`src/rtl/uart_host_driver.sv`:
```
// uart_host_driver
// Host-side UART driver for an inference accelerator. On a start request it
// latches an N_TX_BYTES payload, streams it out on tx as back-to-back 8N1
// frames (byte 0 first, LSB first), then collects N_RX_BYTES result frames
// from rx. A timeout and a framing error are reported as sticky flags.
//
// Optional feature macro: ARGMAX_EN. When defined, argmax is updated in
// FINISH with the index of the largest two's-complement result byte (ties go
// to the lowest index). When undefined, argmax is tied to 0 and no comparator
// is built.
//
// Ports
//   clk_100MHz     : only clock, all flops on its rising edge
//   rst            : asynchronous active-high reset
//   start          : one-cycle request, ignored while busy
//   in_vector_flat : payload, byte k = bits [8k+7:8k]
//   rx             : serial input from the accelerator
//   tx             : serial output to the accelerator (idles high)
//   busy           : high from the accepted start until back in IDLE
//   done           : one-cycle pulse after all result bytes arrived
//   result_flat    : received bytes, byte j = bits [8j+7:8j]
//   argmax         : index of the largest signed result byte
//   timeout_err    : sticky, no result byte arrived within TIMEOUT_CYCLES
//   frame_err      : sticky, a result frame had a low stop bit
module uart_host_driver #(
   parameter int CLKS_PER_BIT   = 868,
   parameter int N_TX_BYTES     = 64,
   parameter int N_RX_BYTES     = 10,
   parameter int TIMEOUT_CYCLES = 50_000_000
) (
   input  logic                    clk_100MHz,
   input  logic                    rst,
   input  logic                    start,
   input  logic [8*N_TX_BYTES-1:0] in_vector_flat,
   input  logic                    rx,
   output logic                    tx,
   output logic                    busy,
   output logic                    done,
   output logic [8*N_RX_BYTES-1:0] result_flat,
   output logic [3:0]              argmax,
   output logic                    timeout_err,
   output logic                    frame_err
);

   localparam int BAUD_W = $clog2(CLKS_PER_BIT + 1);
   localparam int TXB_W  = $clog2(N_TX_BYTES + 1);
   localparam int RXB_W  = $clog2(N_RX_BYTES + 1);
   localparam int TMO_W  = $clog2(TIMEOUT_CYCLES + 1);

   localparam logic [BAUD_W-1:0] BIT_LAST  = BAUD_W'(CLKS_PER_BIT - 1);
   localparam logic [BAUD_W-1:0] HALF_LAST = BAUD_W'(CLKS_PER_BIT / 2 - 1);
   localparam logic [BAUD_W-1:0] BAUD_ONE  = BAUD_W'(1);
   localparam logic [TXB_W-1:0]  TX_LAST   = TXB_W'(N_TX_BYTES - 1);
   localparam logic [TXB_W-1:0]  TX_ONE    = TXB_W'(1);
   localparam logic [RXB_W-1:0]  RX_LAST   = RXB_W'(N_RX_BYTES - 1);
   localparam logic [RXB_W-1:0]  RX_ONE    = RXB_W'(1);
   localparam logic [TMO_W-1:0]  TMO_LAST  = TMO_W'(TIMEOUT_CYCLES - 1);
   localparam logic [TMO_W-1:0]  TMO_ONE   = TMO_W'(1);

   typedef enum logic [2:0] {
      IDLE      = 3'd0,
      LOAD      = 3'd1,
      SEND_BYTE = 3'd2,
      WAIT_RX   = 3'd3,
      RECV_BYTE = 3'd4,
      FINISH    = 3'd5
   } state_t;

   state_t                  state_r, state_nx_s;
   logic [8*N_TX_BYTES-1:0] tx_buf_r, buf_nx_s;
   // One baud counter and bit index serve both directions; tx and rx never overlap.
   logic [BAUD_W-1:0]       baud_cnt_r, baud_nx_s;
   logic [3:0]              bit_idx_r, bit_nx_s;
   logic [TXB_W-1:0]        tx_byte_r, tx_byte_nx_s;
   logic [RXB_W-1:0]        rx_byte_r, rx_byte_nx_s;
   logic [TMO_W-1:0]        wait_cnt_r, wait_nx_s;
   logic [7:0]              rx_shift_r, shift_nx_s;
   logic [8*N_RX_BYTES-1:0] result_r, result_nx_s;
   logic                    timeout_r, timeout_nx_s;
   logic                    frame_r, frame_nx_s;
   logic                    rx_meta_r, rx_sync_r, rx_prev_r;
   logic                    tx_r, tx_nx_s;
   logic                    busy_r, done_r;
   logic [7:0]              cur_byte_s;

   // Two-flop synchronizer for rx plus one delay stage for falling-edge detection
   always_ff @(posedge clk_100MHz or posedge rst) begin
      if (rst) begin
         rx_meta_r <= 1'b1;
         rx_sync_r <= 1'b1;
         rx_prev_r <= 1'b1;
      end else begin
         rx_meta_r <= rx;
         rx_sync_r <= rx_meta_r;
         rx_prev_r <= rx_sync_r;
      end
   end

   // Next-state and datapath updates for the transaction FSM
   always_comb begin
      state_nx_s   = state_r;
      buf_nx_s     = tx_buf_r;
      baud_nx_s    = baud_cnt_r;
      bit_nx_s     = bit_idx_r;
      tx_byte_nx_s = tx_byte_r;
      rx_byte_nx_s = rx_byte_r;
      wait_nx_s    = wait_cnt_r;
      shift_nx_s   = rx_shift_r;
      result_nx_s  = result_r;
      timeout_nx_s = timeout_r;
      frame_nx_s   = frame_r;
      case (state_r)
         IDLE: begin
            if (start) begin
               state_nx_s = LOAD;
            end else begin
               state_nx_s = IDLE;
            end
         end
         LOAD: begin
            buf_nx_s     = in_vector_flat;
            result_nx_s  = '0;
            timeout_nx_s = 1'b0;
            frame_nx_s   = 1'b0;
            baud_nx_s    = '0;
            bit_nx_s     = 4'd0;
            tx_byte_nx_s = '0;
            rx_byte_nx_s = '0;
            wait_nx_s    = '0;
            state_nx_s   = SEND_BYTE;
         end
         SEND_BYTE: begin
            // bit_idx 0 = start, 1..8 = data, 9 = stop
            if (baud_cnt_r == BIT_LAST) begin
               baud_nx_s = '0;
               if (bit_idx_r == 4'd9) begin
                  bit_nx_s = 4'd0;
                  if (tx_byte_r == TX_LAST) begin
                     wait_nx_s  = '0;
                     state_nx_s = WAIT_RX;
                  end else begin
                     tx_byte_nx_s = tx_byte_r + TX_ONE;
                  end
               end else begin
                  bit_nx_s = bit_idx_r + 4'd1;
               end
            end else begin
               baud_nx_s = baud_cnt_r + BAUD_ONE;
            end
         end
         WAIT_RX: begin
            if (rx_prev_r && !rx_sync_r) begin
               baud_nx_s  = '0;
               bit_nx_s   = 4'd0;
               state_nx_s = RECV_BYTE;
            end else if (wait_cnt_r == TMO_LAST) begin
               timeout_nx_s = 1'b1;
               state_nx_s   = IDLE;
            end else begin
               wait_nx_s = wait_cnt_r + TMO_ONE;
            end
         end
         RECV_BYTE: begin
            if (bit_idx_r == 4'd0) begin
               // Half a bit after the edge: a high line here was a glitch, not a start bit
               if (baud_cnt_r == HALF_LAST) begin
                  baud_nx_s = '0;
                  if (!rx_sync_r) begin
                     bit_nx_s = 4'd1;
                  end else begin
                     wait_nx_s  = '0;
                     state_nx_s = WAIT_RX;
                  end
               end else begin
                  baud_nx_s = baud_cnt_r + BAUD_ONE;
               end
            end else if (baud_cnt_r == BIT_LAST) begin
               baud_nx_s = '0;
               if (bit_idx_r == 4'd9) begin
                  // Stop-bit centre: the byte is kept even when the stop bit is bad
                  for (int j = 0; j < N_RX_BYTES; j++) begin
                     result_nx_s[8*j +: 8] = (rx_byte_r == RXB_W'(j)) ? rx_shift_r
                                                                       : result_r[8*j +: 8];
                  end
                  frame_nx_s = frame_r | ~rx_sync_r;
                  bit_nx_s   = 4'd0;
                  wait_nx_s  = '0;
                  if (rx_byte_r == RX_LAST) begin
                     state_nx_s = FINISH;
                  end else begin
                     rx_byte_nx_s = rx_byte_r + RX_ONE;
                     state_nx_s   = WAIT_RX;
                  end
               end else begin
                  shift_nx_s = {rx_sync_r, rx_shift_r[7:1]};
                  bit_nx_s   = bit_idx_r + 4'd1;
               end
            end else begin
               baud_nx_s = baud_cnt_r + BAUD_ONE;
            end
         end
         FINISH: begin
            state_nx_s = IDLE;
         end
         default: begin
            state_nx_s = IDLE;
         end
      endcase
   end

   // Line level for the next cycle, taken from next-state values so tx is a plain flop
   always_comb begin
      cur_byte_s = 8'h00;
      for (int k = 0; k < N_TX_BYTES; k++) begin
         cur_byte_s = (tx_byte_nx_s == TXB_W'(k)) ? buf_nx_s[8*k +: 8] : cur_byte_s;
      end
      if (state_nx_s == SEND_BYTE) begin
         case (bit_nx_s)
            4'd0:    tx_nx_s = 1'b0;
            4'd1:    tx_nx_s = cur_byte_s[0];
            4'd2:    tx_nx_s = cur_byte_s[1];
            4'd3:    tx_nx_s = cur_byte_s[2];
            4'd4:    tx_nx_s = cur_byte_s[3];
            4'd5:    tx_nx_s = cur_byte_s[4];
            4'd6:    tx_nx_s = cur_byte_s[5];
            4'd7:    tx_nx_s = cur_byte_s[6];
            4'd8:    tx_nx_s = cur_byte_s[7];
            default: tx_nx_s = 1'b1;
         endcase
      end else begin
         tx_nx_s = 1'b1;
      end
   end

   // FSM state, datapath and registered outputs
   always_ff @(posedge clk_100MHz or posedge rst) begin
      if (rst) begin
         state_r    <= IDLE;
         tx_buf_r   <= '0;
         baud_cnt_r <= '0;
         bit_idx_r  <= 4'd0;
         tx_byte_r  <= '0;
         rx_byte_r  <= '0;
         wait_cnt_r <= '0;
         rx_shift_r <= 8'h00;
         result_r   <= '0;
         timeout_r  <= 1'b0;
         frame_r    <= 1'b0;
         tx_r       <= 1'b1;
         busy_r     <= 1'b0;
         done_r     <= 1'b0;
      end else begin
         state_r    <= state_nx_s;
         tx_buf_r   <= buf_nx_s;
         baud_cnt_r <= baud_nx_s;
         bit_idx_r  <= bit_nx_s;
         tx_byte_r  <= tx_byte_nx_s;
         rx_byte_r  <= rx_byte_nx_s;
         wait_cnt_r <= wait_nx_s;
         rx_shift_r <= shift_nx_s;
         result_r   <= result_nx_s;
         timeout_r  <= timeout_nx_s;
         frame_r    <= frame_nx_s;
         tx_r       <= tx_nx_s;
         busy_r     <= (state_nx_s != IDLE);
         done_r     <= (state_r == FINISH);
      end
   end

`ifdef ARGMAX_EN
   logic [3:0] argmax_r;

   // Index of the largest signed byte; strict compare keeps the lowest index on ties
   function automatic logic [3:0] argmax_f(input logic [8*N_RX_BYTES-1:0] v);
      logic signed [7:0] best_v;
      logic [3:0]        idx_v;
      best_v = $signed(v[7:0]);
      idx_v  = 4'd0;
      for (int j = 1; j < N_RX_BYTES; j++) begin
         if ($signed(v[8*j +: 8]) > best_v) begin
            best_v = $signed(v[8*j +: 8]);
            idx_v  = 4'(j);
         end else begin
            idx_v  = idx_v;
         end
      end
      return idx_v;
   endfunction

   // Capture argmax while in FINISH so it is valid together with done
   always_ff @(posedge clk_100MHz or posedge rst) begin
      if (rst) begin
         argmax_r <= 4'd0;
      end else if (state_r == FINISH) begin
         argmax_r <= argmax_f(result_r);
      end else begin
         argmax_r <= argmax_r;
      end
   end

   assign argmax = argmax_r;
`else
   assign argmax = 4'd0;
`endif

   assign tx          = tx_r;
   assign busy        = busy_r;
   assign done        = done_r;
   assign result_flat = result_r;
   assign timeout_err = timeout_r;
   assign frame_err   = frame_r;

endmodule

```
`config.mk`:
```
export PLATFORM = asap7
export DESIGN_NAME = uart_host_driver
export DESIGN_NICKNAME = d
export VERILOG_FILES = /design/src/rtl/uart_host_driver.sv
export SDC_FILE = /design/constraint.sdc
export NUM_CORES = 2
export LEC_CHECK = 0
export CORE_UTILIZATION = 35
export CORNER = WC
export DETAILED_ROUTE_END_ITERATION = 12
export DONT_BUFFER_PORTS = 1
export PLACE_DENSITY_LB_ADDON = 0.3
export SYNTH_ARGS = -nofsm -noshare
export SYNTH_HDL_FRONTEND = slang
export SYNTH_SLANG_ARGS = --single-unit
```
`constraint.sdc`:
```
# times in ps, capacitances in fF
create_clock -name clk_100MHz -period 7920 [get_ports clk_100MHz]
set_clock_uncertainty 10 [all_clocks]
set_input_delay 1584 -clock clk_100MHz [delete_from_list [all_inputs] [get_ports clk_100MHz]]
set_output_delay 1584 -clock clk_100MHz [all_outputs]
set_load 2 [all_outputs]
```
`asap7_excerpts/config.mk`:
```
# From asap7/config.mk (excerpt)
# The design's config.mk overrides what is set with ?=.
export DONT_USE_CELLS          = *x1p*_ASAP7* *xp*_ASAP7*
export DONT_USE_CELLS          += SDF* ICG*
export MIN_ROUTING_LAYER       ?= M2
export MIN_CLK_ROUTING_LAYER   ?= M4
export MAX_ROUTING_LAYER       ?= M7
```
`asap7_excerpts/tech.lef`:
```
# From asap7/lef/asap7_tech_1x_201209.lef (excerpt)
LAYER M2
  TYPE ROUTING ;
  DIRECTION HORIZONTAL ;
  WIDTH 0.018 ;
  PITCH 0.045 0.036 ;
END M2
LAYER M3
  TYPE ROUTING ;
  DIRECTION VERTICAL ;
  PITCH 0.036 ;
  WIDTH 0.018 ;
END M3
LAYER M4
  TYPE ROUTING ;
  DIRECTION HORIZONTAL ;
  PITCH 0.048 ;
  WIDTH 0.024 ;
END M4
LAYER M5
  TYPE ROUTING ;
  DIRECTION VERTICAL ;
  PITCH 0.048 ;
  WIDTH 0.024 ;
END M5
LAYER M6
  TYPE ROUTING ;
  DIRECTION HORIZONTAL ;
  PITCH 0.064 ;
  WIDTH 0.032 ;
END M6
LAYER M7
  TYPE ROUTING ;
  DIRECTION VERTICAL ;
  PITCH 0.064 ;
  WIDTH 0.032 ;
  TYPE ROUTING ;
  DIRECTION VERTICAL ;
END M7
# From asap7/lef/asap7sc7p5t_28_R_1x_220121a.lef (excerpt)
SITE asap7sc7p5t
  CLASS CORE ;
  SIZE 0.054 BY 0.270 ;
END asap7sc7p5t
```
`asap7_excerpts/setRC.tcl`:
```
# From asap7/setRC.tcl (excerpt)
# kohm/um and fF/um, for estimates until the routed wires are extracted.
set_layer_rc -layer M2 -resistance 4.62311E-02 -capacitance 1.84542E-01
set_layer_rc -layer M3 -resistance 3.63251E-02 -capacitance 1.53955E-01
set_layer_rc -layer M4 -resistance 2.03083E-02 -capacitance 1.89434E-01
set_layer_rc -layer M5 -resistance 1.93005E-02 -capacitance 1.71593E-01
set_layer_rc -layer M6 -resistance 1.18619E-02 -capacitance 1.76146E-01
set_layer_rc -layer M7 -resistance 1.25311E-02 -capacitance 1.47030E-01
set_wire_rc -signal -resistance 3.23151E-02 -capacitance 1.73323E-01
set_wire_rc -clock -resistance 5.13971E-02 -capacitance 1.44549E-01
```
`asap7_excerpts/cells.lib`:
```
/* Parts of the Liberty data used for synthesis and timing (excerpt, values as in the source).
   Cells: for some kinds of gate, the type with the most total area after synthesis. It also covers
   part of the worst setup path after layout. Some of that path's arcs have their delay table, with
   only the index points near the path's slews and loads. Of an arc's conditions, only those that
   set its delay on the path are kept. Further tables are examples, with their first few index
   points only. Units and nominal conditions, the same in each file, are given once. Other cells,
   attributes and tables are omitted. */
/* asap7/lib/NLDM/asap7sc7p5t_AO_RVT_SS_nldm_211120.lib.gz */
library (asap7sc7p5t_AO_RVT_SS_nldm_211120) {
  delay_model : table_lookup;
  capacitive_load_unit (1,ff);
  leakage_power_unit : "1pW";
  time_unit : "1ps";
  voltage_unit : "1V";
  input_threshold_pct_fall : 50;
  input_threshold_pct_rise : 50;
  nom_temperature : 100;
  nom_voltage : 0.63;
  output_threshold_pct_fall : 50;
  output_threshold_pct_rise : 50;
  slew_lower_threshold_pct_fall : 10;
  slew_lower_threshold_pct_rise : 10;
  slew_upper_threshold_pct_fall : 90;
  slew_upper_threshold_pct_rise : 90;
  operating_conditions (PVT_0P63V_100C) {
    process : 1;
    temperature : 100;
    voltage : 0.63;
  }
  lu_table_template (delay_template_7x7_x1) {
    variable_1 : input_net_transition;
    variable_2 : total_output_net_capacitance;
  }
  power_lut_template (power_template_7x7_x1) {
    variable_1 : input_transition_time;
    variable_2 : total_output_net_capacitance;
  }
  cell (AO21x1_ASAP7_75t_R) {
    area : 0.08748;
    leakage_power () {
      value : 1595.57;
    }
    pin (Y) {
      direction : output;
      function : "(A1 * A2) + (B)";
      max_capacitance : 46.08;
      internal_power () {
        related_pin : "B";
        when : "(!A1 * !A2)";
        rise_power (power_template_7x7_x1) {
          index_1 ("5, 10");
          index_2 ("0.72, 1.44");
          values ( \
            "0.0825674, 0.085276", \
            "0.0801757, 0.0829891" \
          );
        }
      }
    }
    pin (A1) {
      direction : input;
      capacitance : 0.514506;
    }
    pin (A2) {
      direction : input;
      capacitance : 0.528252;
    }
    pin (B) {
      direction : input;
      capacitance : 0.529141;
    }
  }
  cell (AO32x1_ASAP7_75t_R) {
    area : 0.11664;
    pin (Y) {
      direction : output;
      function : "(A1 * A2 * A3) + (B1 * B2)";
      max_capacitance : 46.08;
      timing () {
        related_pin : "B1";
        timing_sense : positive_unate;
        timing_type : combinational;
        when : "(A1 * A2 * !A3 * B2)";
        cell_fall (delay_template_7x7_x1) {
          index_1 ("10, 20, 40, 80");
          index_2 ("0.72, 1.44, 2.88");
          values ( \
            "43.5939, 48.8593, 57.5465", \
            "46.2675, 51.5442, 60.2453", \
            "52.4547, 57.7129, 66.4182", \
            "63.6341, 69.0472, 77.8756" \
          );
        }
      }
    }
    pin (A1) {
      direction : input;
      capacitance : 0.466978;
    }
    pin (A2) {
      direction : input;
      capacitance : 0.382854;
    }
    pin (A3) {
      direction : input;
      capacitance : 0.431154;
    }
    pin (B1) {
      direction : input;
      capacitance : 0.415392;
    }
    pin (B2) {
      direction : input;
      capacitance : 0.373094;
    }
  }
}
/* asap7/lib/NLDM/asap7sc7p5t_SEQ_RVT_SS_nldm_220123.lib */
library (asap7sc7p5t_SEQ_RVT_SS_nldm_220123) {
  power_lut_template (passive_power_template_7x1) {
    variable_1 : input_transition_time;
  }
  cell (DFFASRHQNx1_ASAP7_75t_R) {
    area : 0.37908;
    leakage_power () {
      value : 4004.39;
    }
    pin (QN) {
      direction : output;
      function : "IQN";
      max_capacitance : 46.08;
    }
    pin (CLK) {
      direction : input;
      capacitance : 0.433982;
      internal_power () {
        when : "(!D * !RESETN * !SETN * !QN)";
        rise_power (passive_power_template_7x1) {
          index_1 ("5, 10");
          values ( \
            "0.212268, 0.210696" \
          );
        }
      }
    }
    pin (D) {
      direction : input;
      capacitance : 0.527811;
    }
    pin (RESETN) {
      direction : input;
      capacitance : 0.704025;
    }
    pin (SETN) {
      direction : input;
      capacitance : 1.02641;
    }
    ff (IQN,IQNN) {
      clear : "!SETN";
      clocked_on : "CLK";
      next_state : "!D";
      preset : "!RESETN";
    }
  }
}
/* asap7/lib/NLDM/asap7sc7p5t_SIMPLE_RVT_SS_nldm_211120.lib.gz */
library (asap7sc7p5t_SIMPLE_RVT_SS_nldm_211120) {
  lu_table_template (delay_template_7x7_x1) {
    variable_1 : input_net_transition;
    variable_2 : total_output_net_capacitance;
  }
  cell (AND2x2_ASAP7_75t_R) {
    area : 0.08748;
    pin (Y) {
      direction : output;
      function : "(A * B)";
      max_capacitance : 92.16;
      timing () {
        related_pin : "B";
        timing_sense : positive_unate;
        timing_type : combinational;
        cell_fall (delay_template_7x7_x1) {
          index_1 ("20, 40");
          index_2 ("1.44, 2.88");
          values ( \
            "33.7086, 38.4094", \
            "40.9098, 45.5245" \
          );
        }
      }
    }
    pin (A) {
      direction : input;
      capacitance : 0.447496;
    }
    pin (B) {
      direction : input;
      capacitance : 0.490388;
    }
  }
  cell (NOR2x1_ASAP7_75t_R) {
    area : 0.08748;
    leakage_power () {
      value : 1352.53;
    }
    pin (Y) {
      direction : output;
      function : "(!A * !B)";
      max_capacitance : 46.08;
    }
    pin (A) {
      direction : input;
      capacitance : 0.940205;
    }
    pin (B) {
      direction : input;
      capacitance : 0.955654;
    }
  }
  cell (OR4x1_ASAP7_75t_R) {
    area : 0.10206;
    pin (Y) {
      direction : output;
      function : "(A) + (B) + (C) + (D)";
      max_capacitance : 46.08;
      timing () {
        related_pin : "D";
        timing_sense : positive_unate;
        timing_type : combinational;
        cell_fall (delay_template_7x7_x1) {
          index_1 ("20, 40");
          index_2 ("0.72, 1.44, 2.88");
          values ( \
            "59.705, 66.0229, 76.118", \
            "62.8918, 69.2171, 79.3043" \
          );
        }
      }
    }
    pin (A) {
      direction : input;
      capacitance : 0.553988;
    }
    pin (B) {
      direction : input;
      capacitance : 0.50988;
    }
    pin (C) {
      direction : input;
      capacitance : 0.505853;
    }
    pin (D) {
      direction : input;
      capacitance : 0.524946;
    }
  }
  cell (OR5x1_ASAP7_75t_R) {
    area : 0.11664;
    pin (Y) {
      direction : output;
      function : "(A) + (B) + (C) + (D) + (E)";
      max_capacitance : 46.08;
      timing () {
        related_pin : "B";
        timing_sense : positive_unate;
        timing_type : combinational;
        cell_fall (delay_template_7x7_x1) {
          index_1 ("10, 20");
          index_2 ("0.72, 1.44");
          values ( \
            "64.3206, 71.3741", \
            "66.0854, 73.1558" \
          );
        }
      }
      timing () {
        related_pin : "E";
        timing_sense : positive_unate;
        timing_type : combinational;
        cell_fall (delay_template_7x7_x1) {
          index_1 ("20, 40");
          index_2 ("0.72, 1.44, 2.88");
          values ( \
            "73.7134, 80.7947, 91.9709", \
            "76.7967, 83.8743, 95.0801" \
          );
        }
      }
    }
    pin (A) {
      direction : input;
      capacitance : 0.483058;
    }
    pin (B) {
      direction : input;
      capacitance : 0.434739;
    }
    pin (C) {
      direction : input;
      capacitance : 0.433194;
    }
    pin (D) {
      direction : input;
      capacitance : 0.434474;
    }
    pin (E) {
      direction : input;
      capacitance : 0.47167;
    }
  }
}
```
* Word level (Yosys, flattened, before mapping)
Index checks and enable logic that the tools add are counted.
** Storage, ports and cells
- Register bits :: 662
- Bits in latches :: 0
- Bits in writable memories :: 0
- ROM bits :: 0
- Bits of input ports :: 516
- Output and inout port bits :: 89
- Logic and storage cells :: 311
- Memories :: 0
** Cells by class
- $add $sub $neg :: 5
- Multiply operators :: 0
- Divide/modulo/power cells :: 0
- $lt $le $gt $ge :: 0
- Equality and inequality tests :: 116
- Shifts and indexed selects :: 0
- Multiplexer cells :: 133
- Bitwise operators :: 4
- Reduce and logical (&&, ||, !) cells :: 27
** Operators by type and width (count)
- $mux W8 :: 74
- $mux W512 :: 1
- $mux W26 :: 10
- $mux W80 :: 3
- $eq A7 B6 Y1 const B :: 33
- $pmux W80 S2 :: 1
- $eq A7 B5 Y1 const B :: 16
- $pmux W26 S4 :: 1
- $eq A7 B4 Y1 const B :: 8
- $reduce_and A5 Y1 :: 11
- $ne A2 B2 Y1 const B :: 21
- $mux W10 :: 4
- $mux W4 :: 10
- $pmux W10 S4 :: 1
- $mux W3 :: 11
- $eq A4 B3 Y1 const B :: 8
- $eq A7 B3 Y1 const B :: 4
- $add A26 B1 Y26 const B :: 1
- $eq A26 B26 Y1 const B :: 1
- $mux W7 :: 3
- $eq A4 B2 Y1 const B :: 4
- $eq A4 B4 Y1 const B :: 4
- $pmux W4 S4 :: 1
- $pmux W3 S5 :: 1
- 31 further kinds :: 53

* Depth between registers and ports, before layout
- Depth after elaboration :: 72
- Depth in mapped cells :: 18
- Mapped depth without buffers :: 13

* Worst setup path after synthesis
No wires, ideal clock.
- Kind :: in2reg
- Start point :: in in_vector_flat[427]
- End point :: reg tx_r (netlist: tx)
- Setup time :: 14.4 ps
- Arrival :: 2007.8 ps
- Data required time :: 7895.6 ps
- Path slack :: 5887.7 ps
- Stages on the path :: 8
- Buffers on the path :: 0
- Cells stage by stage :: AO21x1 > AO32x1 > OR5x1 > OR5x1 > OR5x1 > OR4x1 > AND4x1 > OR5x1
** Between the ends
- Word-level cells in the longest chain between the ends :: 14
** Ends and longest elaborated chain
- from (decl) :: line 34 : input logic [8*N_TX_BYTES-1:0] in_vector_flat,
- $mux W512 :: line 112 : case (state_r)
- $mux W8 (11 in a row) :: line 215 : cur_byte_s = (tx_byte_nx_s == TXB_W'(k)) ? buf_nx_s[8*k +: 8] : cur_byte_s;
- $pmux W1 S9 :: line 218 : case (bit_nx_s)
- $mux W1 :: line 217 : if (state_nx_s == SEND_BYTE) begin
- named net tx_nx_s :: line 82 : logic tx_r, tx_nx_s;
- to (signal assigned) :: line 264 : tx_r <= tx_nx_s;
- to (decl) :: line 82
The timed path passes the listed nets, and every way through them passes these cells.
A chain may end at the register's enable or synchronous reset.

* Worst setup path in the final report
- Start point :: in in_vector_flat[388]
- End point :: reg tx_r (netlist: tx)
** Between the ends
- Word-level cells in the longest chain between the ends :: 19
** Ends and longest elaborated chain (line)
- $mux W512 :: 112
- $mux W8 (16 in a row) :: 215
- $pmux W1 S9 :: 218
- $mux W1 :: 217
- named net tx_nx_s :: 82
The timed path passes the listed nets, and every way through them passes these cells.

* Cells and area after synthesis, for the excerpt's cell types
** Cells by type
- DFFASRHQNx1 :: count 662, area 250.951 sq um
- AO21x1 :: count 637, area 55.725 sq um
- NOR2x1 :: count 623, area 54.500 sq um
- AO32x1 :: count 141, area 16.446 sq um
- AND2x2 :: count 97, area 8.486 sq um
- OR4x1 :: count 60, area 6.124 sq um
- OR5x1 :: count 41, area 4.782 sq um
- types not in the excerpt (33) :: count 828, area 72.404 sq um
- total :: count 3089, area 469.418 sq um

* Slew, load and delay along the final worst setup path
Loads are pin plus wire capacitance. Wire resistance can move a delay away from a plain table lookup.
** Launch
- Kind :: in2reg
- Input arrival :: 1584.0 ps
** Arc by arc
- AO21x1 :: pins A1 to Y, transitions fall to fall, input wire delay 0.1 ps, input slew 0.3 ps, fanout 2, output load 1.39 fF, arc delay 32.6 ps, output arrival 1616.7 ps
- AND2x2 :: pins B to Y, transitions fall to fall, input wire delay 0.1 ps, input slew 25.4 ps, fanout 1, output load 0.62 fF, arc delay 33.0 ps, output arrival 1649.7 ps
- AO21x1 :: pins B to Y, transitions fall to fall, input wire delay 0.0 ps, input slew 16.5 ps, fanout 1, output load 3.28 fF, arc delay 48.2 ps, output arrival 1697.9 ps
- AO32x1 :: pins A3 to Y, transitions fall to fall, input wire delay 1.3 ps, input slew 42.6 ps, fanout 1, output load 1.02 fF, arc delay 56.2 ps, output arrival 1755.4 ps
- OR4x1 :: pins D to Y, transitions fall to fall, input wire delay 0.2 ps, input slew 23.6 ps, fanout 1, output load 1.93 fF, arc delay 69.9 ps, output arrival 1825.5 ps
- OR5x1 :: pins E to Y, transitions fall to fall, input wire delay 0.6 ps, input slew 35.9 ps, fanout 1, output load 0.70 fF, arc delay 75.9 ps, output arrival 1902.0 ps
- OR4x1 :: pins A to Y, transitions fall to fall, input wire delay 0.1 ps, input slew 25.3 ps, fanout 1, output load 1.45 fF, arc delay 59.9 ps, output arrival 1962.0 ps
- AO32x1 :: pins B1 to Y, transitions fall to fall, input wire delay 0.3 ps, input slew 30.2 ps, fanout 1, output load 0.66 fF, arc delay 48.9 ps, output arrival 2011.2 ps
- OR5x1 :: pins B to Y, transitions fall to fall, input wire delay 0.1 ps, input slew 17.6 ps, fanout 1, output load 0.60 fF, arc delay 64.5 ps, output arrival 2075.7 ps
** At the end point
- Arrival :: 2075.7 ps
- Data required time :: 8036.8 ps
- Path slack :: 5961.0 ps

==> metrics.csv <==
metric,value,unit
p_clk_frac,0.206,
synth_compound_area_frac,0.190,
n_antenna_cell,0,
hold_class,flip-flop to flip-flop,
grt_pass1_vias,28100,
clock_sinks,662,
synth-seq-cells,662,
max_freq,510,MHz
cp.required,8037,ps
fin_util,0.383,
clockBufferDepth,3,
synth_cell_type_count,40,
cts.clk_slew.worst_paths,22,ps
setup_violations,0,
rows,135,
drt_iter0_markers,1263,
core,1330,um2
hpwl,12.7,mm
ir_worst_vdd,206,uV
hold_depth,1,
crit_path_end_kind,flip-flop,
grt_max_degree,101,
yosysSeqAreaShare,0.535,
slew_headroom,0.0719,
io_pins,605,
hold_violations,0,
rsz0062_at_grt,no,
htreeDepth,2,
grt_usage,0.132,
setup_slack,5961,ps
seqPwrFrac,0.417,
leakage,4.64,uW
power_density,587,nW/um2
nNetsFinal,4097,
power_frac_comb,0.377,
drive_gt1_frac,0.0828,
grt_pass1_wl,22.4,mm
cts_resized,0,
fin_crit,1959,ps
dieArea,1490,um2
syn-mean-instance-area,0.152,um2
path_max_fanout,2,
dpl_cell_area,494,um2
vias,34200,
synth_cells,3089,
netlist_area,469,um2
viasPerCell,8.65,
io_buffer_count,0,
slew_viol_final,0,
routed_wl,17.1,mm
clock_latency,151,ps
initial_core_util,0.352,
synth_comb_area_leader,simple AND/OR/NAND/NOR gates,
die_w,38.6,um
synthToLayoutAreaGrowth,8.76,%
postRouteAntennaNets,0,
gp_congestion,0.605,
die-height,38.6,um
wl_per_cell,4.33,um
preCtsSetupSlack,5821,ps
worstPathArrival,2076,ps
yosys_warnings,1,
drc_errors,0,
dp_cells,3876,
synth-simple-area-share,0.217,
cts_buffers,41,
ys.flop_type,DFFASRHQNx1,
p_int,189,uW
outcome,completed,
cts_tree,done,
synthXorXnorAreaFrac,0.00553,
synthAdderAreaFrac,0,
postSynth.asyncResetShare,1.00,
switchingPower,106,uW
fin_tns_setup,0,ps
worstMarginPinSlew,297,ps
fin_crit_sh,0.247,
swShare,0.354,
cts_root_buf,BUFx8,
grt.overflow.total,0,
max_cap_viol_count,0,
firstDrtPassIters,4,
fin_cells,3949,
final_area,511,um2
cts_hold_buffers,0,
worstRegToRegCells,14,
critPathKind,input pin to flip-flop,
startpoint_type,input pin,
cts_setup_buffers,0,
routing by layer:
metal,wire (um),vias to the layer above,global-route usage
M1,-,11000,-
M2,5620,19600,0.286
M3,7170,2936,0.230
M4,2490,614,0.0625
M5,1810,6,0.0839
M6,0,2,0
M7,5,-,0
layout make-up:
class / instances / area [um2]
timing repair buffer: 45 / 4.52
fill: 6355 / 822
clock buffer: 57 / 15.0
inverter: 133 / 5.86
clock inverter: 16 / 1.82
tap: 338 / 9.86
multi-input combinational: 2032 / 193
tie: 666 / 29.1
sequential: 662 / 251
flip-flops by register name (all words and copies together), names as in the netlist, 3 cells and up:
signal and flops:
state_r 3, tx_byte_r 7, wait_cnt_r 26, result_flat 80
rx_shift_r 8, rx_byte_r 4, tx_buf_r 512, baud_cnt_r 10
bit_idx_r 4
logic make-up after synthesis:
kind of cell              Yosys count
AOI/OAI and AO/OA                 901
buffers and inverters             393
and+or+nand+nor                  1115
xor gates and xnor gates           16
DFF                               662
other                               2
per-stage QoR:
step / hold WS [ps] / total power, uW
floorplan: 57.2 / 232
global placement: 63.5 / 236
detailed placement: 62.0 / 237
CTS: 61.9 / 298
global route: 63.5 / 308
finish: 62.2 / 300
power by group through the flow:
stage / clock network, uW / logic, uW / registers [uW]
3_3_place_gp: 0 / 110 / 126
6_report: 61.7 / 113 / 125
5_1_grt: 64.4 / 118 / 126
2_1_floorplan: 0 / 105 / 128
3_5_place_dp: 0 / 111 / 126
4_1_cts: 62.0 / 111 / 125
worst paths after layout:
check                                    startpoint            end  slack (ps)
worst max-delay path            in_vector_flat[388]             tx        5961
worst min-delay path                      rx_meta_r      rx_sync_r          62
worst max register to register           state_r[0]             tx        6482
worst min register to register            rx_meta_r      rx_sync_r          62
max in group asynchronous                       rst  tx_buf_r[316]        5975
min in group asynchronous                       rst  tx_buf_r[465]        1436
cell usage after synthesis (all sizes together), types with 39 or more instances:
| cell type | number | area share |
|---|---|---|
| AO32 | 141 | 0.035 |
| NAND2 | 39 | 0.0073 |
| AND4 | 39 | 0.0085 |
| BUF | 260 | 0.041 |
| AND3 | 135 | 0.025 |
| OR5 | 41 | 0.010 |
| OR4 | 60 | 0.013 |
| INV | 133 | 0.012 |
| OR3 | 40 | 0.0075 |
| AO21 | 637 | 0.12 |
| DFFASRHQN | 662 | 0.53 |
| AND2 | 99 | 0.019 |
| NOR2 | 623 | 0.12 |
cells in the final DEF (no fill, tap or decap), types with 40 or more instances in the layout:
master and count:
AND2x2 97, AND3x1 132, AO21x1 637, AO32x1 141
DFFASRHQNx1 662, INVx1 132, NOR2x1 623, OR3x1 40
OR4x1 60, OR5x1 41, TIEHIx1 662
worst max-delay path: stages:
cell	delay [ps]
AO21x1	33
AND2x2	33
AO21x1	48
AO32x1	56
OR4x1	70
OR5x1	76
OR4x1	60
AO32x1	49
OR5x1	64
Power figures use the tool's default switching activity.
